$ cat config.mk
export PLATFORM = ihp-sg13g2
export DESIGN_NAME = seq_divider
export DESIGN_NICKNAME = d
export VERILOG_FILES = /design/src/rtl/seq_divider.sv
export SDC_FILE = /design/constraint.sdc
export NUM_CORES = 1
export LEC_CHECK = 0
export ABC_CLOCK_PERIOD_IN_PS = 1500
export BUFFER_PORTS_ARGS = -buffer_cell sg13g2_buf_2
export CORE_MARGIN = 24
export CORE_UTILIZATION = 51
export DETAILED_ROUTE_END_ITERATION = 10
export HOLD_SLACK_MARGIN = 0.15
export PLACE_DENSITY = 0.74
export SYNTH_ARGS = -nofsm -noshare
export SYNTH_HDL_FRONTEND = slang
export SYNTH_SLANG_ARGS = --single-unit
$ cat constraint.sdc
create_clock -name i_clk -period 1.5 [get_ports i_clk]
set_input_delay 0.225 -clock i_clk [delete_from_list [all_inputs] [get_ports i_clk]]
set_output_delay 0.225 -clock i_clk [all_outputs]
set_load 0.03 [all_outputs]
$ cat src/rtl/seq_divider.sv
// Sequential restoring divider: one quotient bit per clock, start/stop handshake.
// Optional `DIV_ZERO_FAST_EN: short-circuits divide-by-zero and adds o_div_zero.
module seq_divider #(
   parameter int DW = 8,
   parameter int CW = $clog2(DW + 1)
) (
   input  logic          i_clk,
   input  logic          i_rst,
   input  logic          i_start,
   input  logic [DW-1:0] i_dvdnd_val,
   input  logic [DW-1:0] i_dvsr_val,
   output logic [DW-1:0] o_quotient,
   output logic [DW-1:0] o_remainder,
   output logic          o_busy,
   output logic          o_stop
`ifdef DIV_ZERO_FAST_EN
   ,
   output logic          o_div_zero
`endif
);

   typedef enum logic [1:0] {S_IDLE, S_CALC, S_DONE} state_t;

   state_t        r_state, w_next;
   logic [DW-1:0] r_quo, r_dvsr, r_rem;
   logic [CW-1:0] r_cnt;
   logic [DW:0]   w_rsh, w_diff;
   logic          w_last;

   // After each restore step R < D, so its top bit is always zero and only DW bits are stored.
   assign w_rsh  = {r_rem, r_quo[DW-1]};
   assign w_diff = w_rsh - {1'b0, r_dvsr};
   assign w_last = (r_cnt == CW'(DW - 1));
   assign o_busy = (r_state != S_IDLE);

   always_ff @(posedge i_clk or posedge i_rst) begin
      if (i_rst) r_state <= S_IDLE;
      else       r_state <= w_next;
   end

   always_comb begin
      w_next = r_state;
      case (r_state)
         S_IDLE: if (i_start) begin
`ifdef DIV_ZERO_FAST_EN
            w_next = (i_dvsr_val == '0) ? S_DONE : S_CALC;
`else
            w_next = S_CALC;
`endif
         end
         S_CALC: if (w_last) w_next = S_DONE;
         S_DONE: w_next = S_IDLE;
         default: w_next = S_IDLE;
      endcase
   end

   always_ff @(posedge i_clk or posedge i_rst) begin
      if (i_rst) begin
         r_quo       <= '0;
         r_dvsr      <= '0;
         r_rem       <= '0;
         r_cnt       <= '0;
         o_quotient  <= '0;
         o_remainder <= '0;
         o_stop      <= 1'b0;
`ifdef DIV_ZERO_FAST_EN
         o_div_zero  <= 1'b0;
`endif
      end else begin
         o_stop <= 1'b0;
         case (r_state)
            S_IDLE: if (i_start) begin
               r_quo  <= i_dvdnd_val;
               r_dvsr <= i_dvsr_val;
               r_rem  <= '0;
               r_cnt  <= '0;
`ifdef DIV_ZERO_FAST_EN
               o_div_zero <= 1'b0;
`endif
            end
            S_CALC: begin
               r_cnt <= r_cnt + CW'(1);
               if (!w_diff[DW]) begin
                  r_rem <= w_diff[DW-1:0];
                  r_quo <= {r_quo[DW-2:0], 1'b1};
               end else begin
                  r_rem <= w_rsh[DW-1:0];
                  r_quo <= {r_quo[DW-2:0], 1'b0};
               end
            end
            S_DONE: begin
               o_stop <= 1'b1;
`ifdef DIV_ZERO_FAST_EN
               // Fast path never shifted, so Q still holds the dividend.
               if (r_dvsr == '0) begin
                  o_quotient  <= '1;
                  o_remainder <= r_quo;
                  o_div_zero  <= 1'b1;
               end else begin
                  o_quotient  <= r_quo;
                  o_remainder <= r_rem;
               end
`else
               o_quotient  <= r_quo;
               o_remainder <= r_rem;
`endif
            end
            default: ;
         endcase
      end
   end

endmodule

After elaboration in Yosys (flattened, before gate mapping). Index checks and enable logic that the tools add are counted.

Register bits after elaboration: 47. Bits in latches: 0. RAM bits: 0. Bits in read-only memories: 0. Input port bits: 19. Output and inout bits: 18. Memories: 0.

$add $sub $neg: 2. Multiply operators: 0. Div/mod/pow operators: 0. $lt $le $gt $ge: 0. Equality and inequality tests: 5. Shifts and indexed selects: 0. Muxes and demuxes: 12. Bitwise operators: 0. Reductions and logical operators: 6.

Operators with widths (number): 8-bit case mux with 2 select lines (2); 8-bit 2-to-1 mux (3); 9-bit by 8-bit subtractor with 9-bit output (1); 4-bit case mux with 2 select lines (1); 2-bit AND reduction (3); 4-bit by 1-bit adder with 4-bit output (second input constant) (1); 4-bit by 3-bit == test with 1-bit output (second input constant) (1); 2-bit 2-to-1 mux (2); 4-bit 2-to-1 mux (1); 2-bit != test (second input constant) (2); 2-bit case mux with 2 select lines (1); 2-bit nonzero test (2); 2-bit by 1-bit == test with 1-bit output (second input constant) (1); 2-bit == test (second input constant) (1); 2-bit zero test (1); 1-bit 2-to-1 mux (2).

Logic depth before layout (Yosys ltp). Gate-level depths: netlist of the first run.

Word-level depth: 3. Gate-level depth with buffers: 9.

Worst setup path before layout of the first run. No wires, ideal clock.

Kind: register to register. Start point: register r_rem[0]. End point: register r_rem[4]. Setup time: 0.128 ns. Arrival: 1.327 ns. Slack: 0.045 ns. Cell stages (with the launch flop): 10. Clock period less this slack: 1.455 ns. Cell sequence: dfrbpq_1 -> nand2b_1 -> a221oi_1 -> or3_1 -> a221oi_1 -> a221oi_1 -> buf_4 -> nand3b_1 -> xor2_1 -> o21ai_1.

Word-level cells in the longest chain between the ends: 3.

RTL lines: from (decl) (RTL line 25) `logic [DW-1:0] r_quo, r_dvsr, r_rem;`; from (signal assigned) (RTL line 84) `r_rem <= w_diff[DW-1:0];`; from (signal assigned) (RTL line 87) `r_rem <= w_rsh[DW-1:0];`; 9-bit by 8-bit subtractor with 9-bit output (RTL line 32) `assign w_diff = w_rsh - {1'b0, r_dvsr};`; 8-bit 2-to-1 mux (RTL line 83) `if (!w_diff[DW]) begin`; 8-bit case mux with 2 select lines (RTL line 71) `case (r_state)`.

No other way between the ends. A chain may end at the register's enable or synchronous reset.

Final worst setup path of the first run.
Start point: register r_dvsr[1]. End point: register r_rem[4].

Word-level cells in the longest chain between the ends: 3.

RTL lines: from (decl) (RTL line 25); from (signal assigned) (RTL line 74) `r_dvsr <= i_dvsr_val;`; 9-bit by 8-bit subtractor with 9-bit output (RTL line 32); 8-bit 2-to-1 mux (RTL line 83); 8-bit case mux with 2 select lines (RTL line 71).

No other way between the ends.

==> flow_summary_export.csv, run 1 <==
group,metric,value,unit
die,io_pins,37,
die,design.core.area,7970,um^2
detailed_routing,num_vias,1864,
synthesis,yosys.area.top_type,"dfrbpq_1",
finish,fin_nets,338,
placement,placed_cell_area,4830,um^2
synthesis,syn_area_per_cell,18.2,um^2
synthesis,synth_top_cell_area_share,53.5,%
finish,design_area,5090,um^2
worst_setup_path,cp_common_cell,"a221oi_1",
global_route,grt_start_max_net_pins,9,
detailed_routing,wirelength,7610,um
worst_setup_path,cp.arrival,1560,ps
detailed_routing,drt_iter0_drc,112,
worst_setup_path,cpMaxStageDelayCell,"dfrbpq_2",
timing,slew_viol_final,0,
finish,nFillCells,416,
synthesis,ys_warn_count,1,
timing,slew_headroom,89.4,%
clock_tree,cts_tree,"built",
timing,worst_slack,47.4,ps
placement,io_buffers,36,
die,die_y,140,um
synthesis,yosysMostFrequentCell,"dfrbpq_1",
worst_setup_path,path_cells,"nor2b_2 > a221oi_1 > and4_2 > a221oi_1 > a221oi_1 > buf_2 > nand3b_1 > xor2_1 > o21ai_1",
finish,area_delta_synth_final,18.4,%
clock_tree,ctsHtreeMaxLevel,3,
timing,tns,0,ps
synthesis,syn-cell-area,4300,um^2
synthesis,synth.distinct_cells,27,
worst_setup_path,path_max_fanout,6,
global_route,antenna_found_initial,0,
synthesis,synth_cells,237,
clock_tree,cts.sinks,47,
placement,place_ws,-11.8,ps
die,tap_cells,0,
worst_setup_path,crit_path_end_kind,"flip-flop",
die,rows,23,
global_route,grt_usage,5.54,%
timing,fmax,688,MHz
synthesis,synthTopCellsByArea,"dfrbpq_1, mux2_1, nand2_1",
synthesis,syn_nets,256,
global_route,grt_pass1_wl,12100,um
detailed_routing,dr.pass1.iters,4,
timing,tightest_slew,266,ps
die,initial_core_util,54.0,%
finish,drive_gt1_share,22.6,%
timing,fanout_violations,0,
global_route,grt_pass1_vias,1941,
clock_tree,clk_latency,230,ps
synthesis,ys_seq_area_share,53.5,%
timing,setup_viol,0,
worst_setup_path,required,1600,ps
clock_tree,clkTransAtPathRegs,50,ps
finish,fin_util,63.9,%
detailed_routing,drc_errors,0,
timing,fin_crit_sh,96.8,%
die,dieArea,19600,um^2
timing,rsz0062_at_grt,"yes",
timing,finalCriticalPeriod,1450,ps
synthesis,yosys_most_used_dff,"dfrbpq_1",
global_route,overflow,0,
detailed_routing,final_antenna_net_count,0,
worst_setup_path,max_stage_delay,200,ps
pwr,power_leakage,207,nW
outcome,outcome,"complete, no violations",
pwr,ir_worst_vdd,7900,uV
job,max-cap-violations,0,
min_path,hold_class,"input pin to flip-flop",
pwr,finalPower,0.00555,W
pwr,powerDensity,1090,nW/um^2
synthesis,yosys-top-cells-count,"dfrbpq_1, nand2_1, mux2_1",
clock_tree,cts_buffers,9,
synthesis,synth_seq_cells,47,
die,die_w,140,um
clock_tree,cts.root.buffer_cell,"buf_4",
timing,hold_violations,0,
placement,place_hpwl,5840,um
timing,clock_skew,6.94,ps
worst_setup_path,start_kind,"flip-flop",
placement,routabilityCongestion,0.490,
finish,num_antenna_cells,0,
detailed_routing,via_per_inst,5.86,
detailed_routing,avgRoutedWirePerCell,23.9,um
clock_tree,clock_path_buffers,2,
worst_setup_path,critPathKind,"flip-flop to flip-flop",
==> registers in the layout, indices dropped and copies added, names as in the netlist <==
name and cells:
o_stop 1, r_state 2, r_rem 8, r_cnt 4, o_quotient 8, o_remainder 8, r_dvsr 8, r_quo 8
==> where the power goes <==
part           internal [W]  switching [W]  total (W)
registers           0.00250       0.000271    0.00277
clock network      0.000223       0.000268   0.000490
logic               0.00112        0.00117    0.00229
==> final timing paths <==
path / depth (start not counted) / slack [ps] / startpoint / endpoint
setup / recovery: 9 / 50 / r_dvsr[1] / r_rem[4]
hold / removal: 2 / 180 / i_dvsr_val[6] / r_dvsr[6]
setup reg to reg: 9 / 50 / r_dvsr[1] / r_rem[4]
hold reg to reg: 1 / 280 / r_cnt[3] / r_state[1]
max in group asynchronous: 3 / 840 / i_rst / o_quotient[4]
min in group asynchronous: 2 / 360 / i_rst / r_rem[4]
==> layer usage <==
layer | share of wire [%] | global-route usage (%) | routed length, um
Metal2 | 54 | 14.0 | 4120
Metal3 | 44 | 8.77 | 3320
Metal4 | 1.8 | 0 | 138
Metal5 | 0.25 | 0 | 19
==> stage by stage <==
step | instances | hold WS (ps)
6_report | 318 | 181
5_1_grt | 318 | 157
4_1_cts | 312 | 168
3_5_place_dp | 298 | 264
3_3_place_gp | 298 | 260
2_1_floorplan | 237 | 254
==> logic make-up after synthesis <==
family,Yosys count,synth area share [%]
DFF,47,53.5
xor gates and xnor gates,12,4.05
AOI/OAI and AO/OA,43,10.4
and+or+nand+nor,93,18.8
muxes,25,10.6
buffers and inverters,17,2.66
==> repair_timing <==
item / 4_1_cts / 5_1_grt
setup endpoints to repair: 5 / 8
hold buffers: 0 / 0
resized for setup: 0 / 19
pin swaps: 3 / 9
setup buffers: 4 / 6
gates cloned: 0 / 0
endpoints found under the hold margin: 0 / 0
==> layout by cell type, fill, tap and decap left out <==
master,count
nand4_1,1
nor2b_1,11
nand2_1,26
a22oi_1,5
and2_1,7
nor2_1,17
inv_1,9
nand3_1,6
a21o_1,3
o21ai_1,20
buf_4,10
or3_1,1
mux2_1,24
nand2b_2,1
dfrbpq_2,7
buf_8,1
nand2b_1,4
a221oi_1,7
a21oi_1,8
buf_1,34
buf_2,43
nor2b_2,4
or2_1,2
inv_2,1
nor3_1,4
and4_2,1
dfrbpq_1,40
xor2_1,5
mux2_2,1
xnor2_1,7
nand3b_1,5
nor3_2,3
==> critical path: cells and delay by family (launching register included) <==
kind,cells,cell delay [ps]
compound gates,4,480
xor+xnor,1,120
buf+inv,1,140
flops,1,200
simple gates,3,400
==> layout make-up <==
| type | count | area [um^2] | share of cell area (%) |
|---|---|---|---|
| clock inverter | 1 | 5.44 | 0.107 |
| timing repair buffer | 79 | 675 | 13.3 |
| multi-input combinational | 173 | 1920 | 37.6 |
| clock buffer | 9 | 131 | 2.57 |
| inverter | 9 | 50.8 | 0.998 |
| sequential | 47 | 2320 | 45.5 |
No activity file was read; power rests on OpenSTA's default activity.
==> run 2: changes to the inputs <==
--- a/config.mk
+++ b/config.mk
@@ -11,7 +11,7 @@
 export CORE_UTILIZATION = 51
 export DETAILED_ROUTE_END_ITERATION = 10
 export HOLD_SLACK_MARGIN = 0.15
-export PLACE_DENSITY = 0.74
+export PLACE_DENSITY = 0.77
 export SYNTH_ARGS = -nofsm -noshare
 export SYNTH_HDL_FRONTEND = slang
 export SYNTH_SLANG_ARGS = --single-unit
==> run 2 against run 1 <==
Compared with the run above:
- critical path depth up 2
- routed wire length up 1.7%
- maximum frequency down 3.1%
- critical endpoint is now r_rem[0]
==> flow_summary_export.csv, run 2 (synthesized netlist as in run 1, its figures left out) <==
group,metric,value,unit
timing,hold_violations,0,
finish,final_common_cell,"dfrbpq_1",
timing,tightest_slew,291,ps
pwr,switching_power,0.00173,W
pwr,finalPower,0.00559,W
worst_setup_path,path_max_fanout,6,
detailed_routing,wirelength,7730,um
pwr,clock_power_share,8.7,%
timing,finalCriticalPeriod,1500,ps
timing,fmax,667,MHz
timing,slew_viol_final,0,
global_route,grt_usage,5.57,%
clock_tree,cts_buffers,9,
finish,finalNonFillerCells,316,
global_route,grt_start_max_net_pins,9,
pwr,ir_worst_vdd,9330,uV
detailed_routing,dr.pass1.iters,4,
detailed_routing,via_per_inst,5.99,
die,design.core.area,7970,um^2
clock_tree,clkTransAtPathRegs,50,ps
outcome,outcome,"complete, no violations",
worst_setup_path,path_cells,"nor2b_2 > buf_2 > a221oi_1 > and4_2 > a221oi_1 > a221oi_1 > buf_2 > buf_1 > nand2_2 > xor2_1 > o21ai_1",
global_route,grt_pass1_wl,12200,um
pwr,power_leakage,210,nW
global_route,antenna_found_initial,0,
detailed_routing,final_antenna_net_count,0,
finish,drive_gt1_share,19.6,%
worst_setup_path,crit_start,"r_dvsr[0]",
timing,slew_headroom,88.4,%
worst_setup_path,cp.arrival,1600,ps
clock_tree,clock_path_buffers,2,
finish,num_antenna_cells,0,
placement,dp_cells,297,
detailed_routing,num_vias,1893,
pwr,pwr-share-seq,49.6,%
timing,fanout_violations,0,
worst_setup_path,crit-reg2reg-launch,"r_dvsr[0]",
die,initial_core_util,54.0,%
detailed_routing,drc_errors,0,
job,max-cap-violations,0,
finish,most-common-layout-cells,"dfrbpq_1, buf_2, buf_1, nand2_1, mux2_1",
global_route,overflow,0,
die,rows,23,
clock_tree,ctsHtreeMaxLevel,3,
timing,fin_crit_sh,99.9,%
global_route,grt_pass1_vias,1986,
placement,place_hpwl,5960,um
finish,area_delta_synth_final,17.6,%
worst_setup_path,cpMaxStageDelayCell,"dfrbpq_2",
die,die_y,140,um
timing,clock_skew,4.52,ps
detailed_routing,drt_iter0_drc,109,
pwr,p_sw_share,31.0,%
die,tap_cells,0,
detailed_routing,avgRoutedWirePerCell,24.5,um
die,die_w,140,um
finish,fin_nets,336,
die,io_pins,37,
pwr,intPower,0.00386,W
min_path,hold_class,"input pin to flip-flop",
timing,rsz0062_at_grt,"yes",
finish,nFillCells,406,
worst_setup_path,crit_path_end_kind,"flip-flop",
clock_tree,cts_tree,"built",
placement,routabilityCongestion,0.482,
worst_setup_path,required,1600,ps
clock_tree,cts.root.buffer_cell,"buf_4",
pwr,combinationalPowerShare,41.8,%
timing,setup_viol,0,
finish,final-seq-area,2300,um^2
min_path,hold_start,"i_dvsr_val[7]",
pwr,powerDensity,1110,nW/um^2
finish,multi_input_area,1900,um^2
worst_setup_path,max_stage_delay,190,ps
clock_tree,cts.sinks,47,
worst_setup_path,start_kind,"flip-flop",
worst_setup_path,cp_common_cell,"a221oi_1",
placement,io_buffers,36,
die,dieArea,19600,um^2
worst_setup_path,critPathKind,"flip-flop to flip-flop",
clock_tree,clk_latency,230,ps
[run 2: changes by cell type in the layout (fill, tap and decap cells not counted), moves of 2 or more]
cell,delta
dfrbpq_1,+6
dfrbpq_2,-6
nand2_1,-2
nand2_2,+2
nor2b_1,+2
nor2b_2,-2
nor3_1,+2
nor3_2,-2
[run 2: final cells by class]
class | count | area share [%]
timing repair buffer | 77 | 13.2
inverter | 9 | 0.968
clock buffer | 9 | 2.58
sequential | 47 | 45.6
clock inverter | 1 | 0.108
multi-input combinational | 173 | 37.6
[run 2: per-layer routing]
metal   track usage (%)  up-vias  wire (um)
Metal5                0        -          0
Metal4                0        0        150
Metal3             8.33       23       3380
Metal2             14.7      856       4200
Metal1                -     1014          -
[run 2: critical path, delay by kind of cell (launching register included)]
family / cells / cell delay, ps
compound gates: 4 / 430
xor+xnor: 1 / 100
buf+inv: 3 / 320
flops: 1 / 190
simple gates: 3 / 330
[run 2: timing repair]
| action | 4_1_cts | 5_1_grt |
|---|---|---|
| hold buffers | 0 | 0 |
| resized for setup | 3 | 4 |
| pin swaps | 3 | 7 |
| setup buffers | 4 | 5 |
| endpoints found under the setup margin | 8 | 8 |
| gates cloned | 0 | 0 |
[run 2: power by group through the flow]
stage / Combinational, W / Sequential, W / Clock (W)
after floorplan: 0.00144 / 0.00289 / 0
after global placement: 0.00209 / 0.00278 / 0
after detailed placement: 0.00213 / 0.00279 / 0
after CTS: 0.00219 / 0.00277 / 0.000494
after global routing: 0.00257 / 0.00282 / 0.000541
final: 0.00234 / 0.00277 / 0.000485
[run 2: stage by stage]
stage | area (um^2) | hold slack, ps | util [%] | worst slack [ps] | setup TNS, ps
6_report | 5060 | 182 | 63.5 | 1.08 | 0
5_1_grt | 5060 | 155 | 63.5 | -129 | -891
4_1_cts | 4990 | 176 | 62.6 | 0.416 | 0
3_5_place_dp | 4820 | 277 | 60.5 | -53.3 | -191
3_3_place_gp | 4820 | 264 | 60.5 | 39.8 | 0
2_1_floorplan | 4300 | 254 | - | 45.2 | 0
[run 2: final timing paths]
check	end	cells after the start	slack (ps)
setup reg to reg	r_rem[0]	11	1
min in group asynchronous	r_dvsr[3]	2	340
setup / recovery	r_rem[0]	11	1
hold / removal	r_dvsr[7]	2	180
max in group asynchronous	o_remainder[5]	4	760
hold reg to reg	r_state[1]	1	280
==> run 3: changes to the inputs <==
--- a/config.mk
+++ b/config.mk
@@ -9,6 +9,7 @@
 export BUFFER_PORTS_ARGS = -buffer_cell sg13g2_buf_2
 export CORE_MARGIN = 24
 export CORE_UTILIZATION = 51
+export CTS_BUF_LIST = sg13g2_buf_8 sg13g2_buf_16
 export DETAILED_ROUTE_END_ITERATION = 10
 export HOLD_SLACK_MARGIN = 0.15
 export PLACE_DENSITY = 0.77
==> run 3 against run 2 <==
Compared with the run above:
- non-clock buffer count is 2 lower
- maximum frequency is 1.4% higher
- routed wire length is 1.1% higher
- combinational power hardly changed
- count of clock-buffer cells in the layout stayed put
- worst hold slack better by 63 ps
- worst setup slack better by 21 ps
- power is 4.6% higher
- sequential share of layout area is 0.60 points lower
- via count is 0.74% higher
- critical path type unchanged
- largest power group unchanged
==> flow_summary_export.csv, run 3 (synthesized netlist as in run 1, its figures left out) <==
group,metric,value,unit
worst_setup_path,required,1540,ps
detailed_routing,drc_errors,0,
die,initial_core_util,54.0,%
worst_setup_path,start_kind,"flip-flop",
placement,io_buffers,36,
worst_setup_path,crit_path_end_kind,"flip-flop",
clock_tree,cts_hold_repair.buffers,0,
timing,slew_viol_final,0,
detailed_routing,avgRoutedWirePerCell,24.9,um
clock_tree,ctsHtreeMaxLevel,3,
detailed_routing,num_vias,1907,
die,rows,23,
pwr,ir_worst_vdd,9870,uV
worst_setup_path,crit-reg2reg-launch,"r_dvsr[0]",
die,tap_cells,0,
finish,area_delta_synth_final,19.1,%
global_route,antenna_found_initial,0,
worst_setup_path,cp_common_cell,"a221oi_1",
global_route,overflow,0,
placement,routabilityCongestion,0.482,
timing,finalCriticalPeriod,1480,ps
timing,fin_crit_sh,98.5,%
clock_tree,cts_tree,"built",
outcome,outcome,"complete, no violations",
finish,most-common-layout-cells,"dfrbpq_1, buf_2, buf_1, nand2_1, mux2_1",
worst_setup_path,path_cells,"nor2b_2 > buf_2 > a221oi_1 > and4_2 > a221oi_1 > a221oi_1 > buf_2 > buf_1 > nand2_2 > xor2_1 > o21ai_1",
clock_tree,cts_buffers,9,
clock_tree,cts.sinks,47,
min_path,holdPathStages,2,
worst_setup_path,critPathKind,"flip-flop to flip-flop",
timing,worst_slack,21.8,ps
detailed_routing,via_per_inst,6.07,
finish,num_antenna_cells,0,
timing,fmax,676,MHz
pwr,powerDensity,1140,nW/um^2
min_path,hold_start,"i_dvsr_val[7]",
worst_setup_path,max_stage_delay,190,ps
timing,finalHoldWorstSlack,245,ps
pwr,power_leakage,209,nW
worst_setup_path,ff2ff_path_depth,11,
worst_setup_path,r2r_slack,20,ps
die,design.core.area,7970,um^2
clock_tree,clock_path_buffers,2,
worst_setup_path,cp.arrival,1520,ps
timing,slew_headroom,88.5,%
placement,place_hpwl,5960,um
clock_tree,clkTransAtPathRegs,30,ps
job,max-cap-violations,0,
detailed_routing,final_antenna_net_count,0,
detailed_routing,dr.pass1.iters,4,
timing,setup_viol,0,
worst_setup_path,crit_start,"r_dvsr[0]",
timing,tightest_slew,288,ps
timing,rsz0062_at_grt,"yes",
timing,tns,0,ps
worst_setup_path,path_max_fanout,6,
global_route,grt_usage,5.69,%
global_route,grt_start_max_net_pins,9,
worst_setup_path,cpMaxStageDelayCell,"and4_2",
finish,drive_gt1_share,20.1,%
worst_setup_path,r2r-end,"r_rem[0]",
detailed_routing,drt_iter0_drc,129,
min_path,hold_class,"input pin to flip-flop",
clock_tree,cts.root.buffer_cell,"buf_8",
timing,clock_skew,1.58,ps
die,io_pins,37,
finish,nFillCells,402,
detailed_routing,wirelength,7820,um
die,die_w,140,um
min_path,min_to,"r_dvsr[7]",
timing,hold_violations,0,
placement,place_ws,-53.3,ps
finish,fin_nets,334,
finish,final_common_cell,"dfrbpq_1",
clock_tree,clk_latency,170,ps
global_route,grt_pass1_wl,12400,um
die,die_y,140,um
timing,fanout_violations,0,
die,dieArea,19600,um^2
global_route,grt_pass1_vias,1986,
run 3: final cells by class:
| class | instances | area (um^2) | share of cell area (%) |
|---|---|---|---|
| Inverter | 9 | 50.8 | 0.991 |
| Multi-Input combinational cell | 173 | 1900 | 37.1 |
| Timing Repair Buffer | 75 | 653 | 12.7 |
| Clock inverter | 1 | 5.44 | 0.106 |
| Sequential cell | 47 | 2300 | 45.0 |
| Clock buffer | 9 | 212 | 4.14 |
run 3: timing repair:
action,in CTS,in global routing
setup buffers,2,5
setup endpoints to repair,8,8
gates resized for setup,3,5
pin swaps,2,5
run 3: metrics by stage:
stage | instances | total power [W] | utilization, % | area [um^2]
6_report | 314 | 0.00585 | 64.3 | 5130
3_3_place_gp | 297 | 0.00486 | 60.5 | 4820
4_1_cts | 309 | 0.00572 | 63.5 | 5060
5_1_grt | 314 | 0.00621 | 64.3 | 5130
3_5_place_dp | 297 | 0.00493 | 60.5 | 4820
2_1_floorplan | 237 | 0.00433 | - | 4300
run 3: how the worst max path moves through the flow:
| stage | slack (ps) | to | depth (start not counted) |
|---|---|---|---|
| after floorplan | 50 | r_rem[4] | 9 |
| after global placement | 40 | r_rem[6] | 10 |
| after global routing | -130 | r_rem[4] | 10 |
| after CTS | 4 | r_rem[4] | 10 |
| after detailed placement | -50 | r_rem[6] | 10 |
| final | 20 | r_rem[0] | 11 |
run 3: per-layer routing:
layer	GRT usage (%)	share of wire, %	vias to the layer above	routed length [um]
Metal5	0	0	-	0
Metal2	14.8	53	857	4120
Metal1	-	-	1013	-
Metal4	0	3.1	0	243
Metal3	8.66	44	37	3450
run 3: where the power goes:
group,total (W),internal [W],switching [W]
Sequential,0.00278,0.00249,0.000286
Combinational,0.00233,0.00114,0.00118
Clock,0.000742,0.000443,0.000300
run 3: critical path: cells and delay by family (launching register included):
kind	cells	cell delay (ps)
buffers and inverters	3	310
and+or+nand+nor	3	330
xor gates and xnor gates	1	100
DFF	1	180
AOI/OAI and AO/OA	4	420
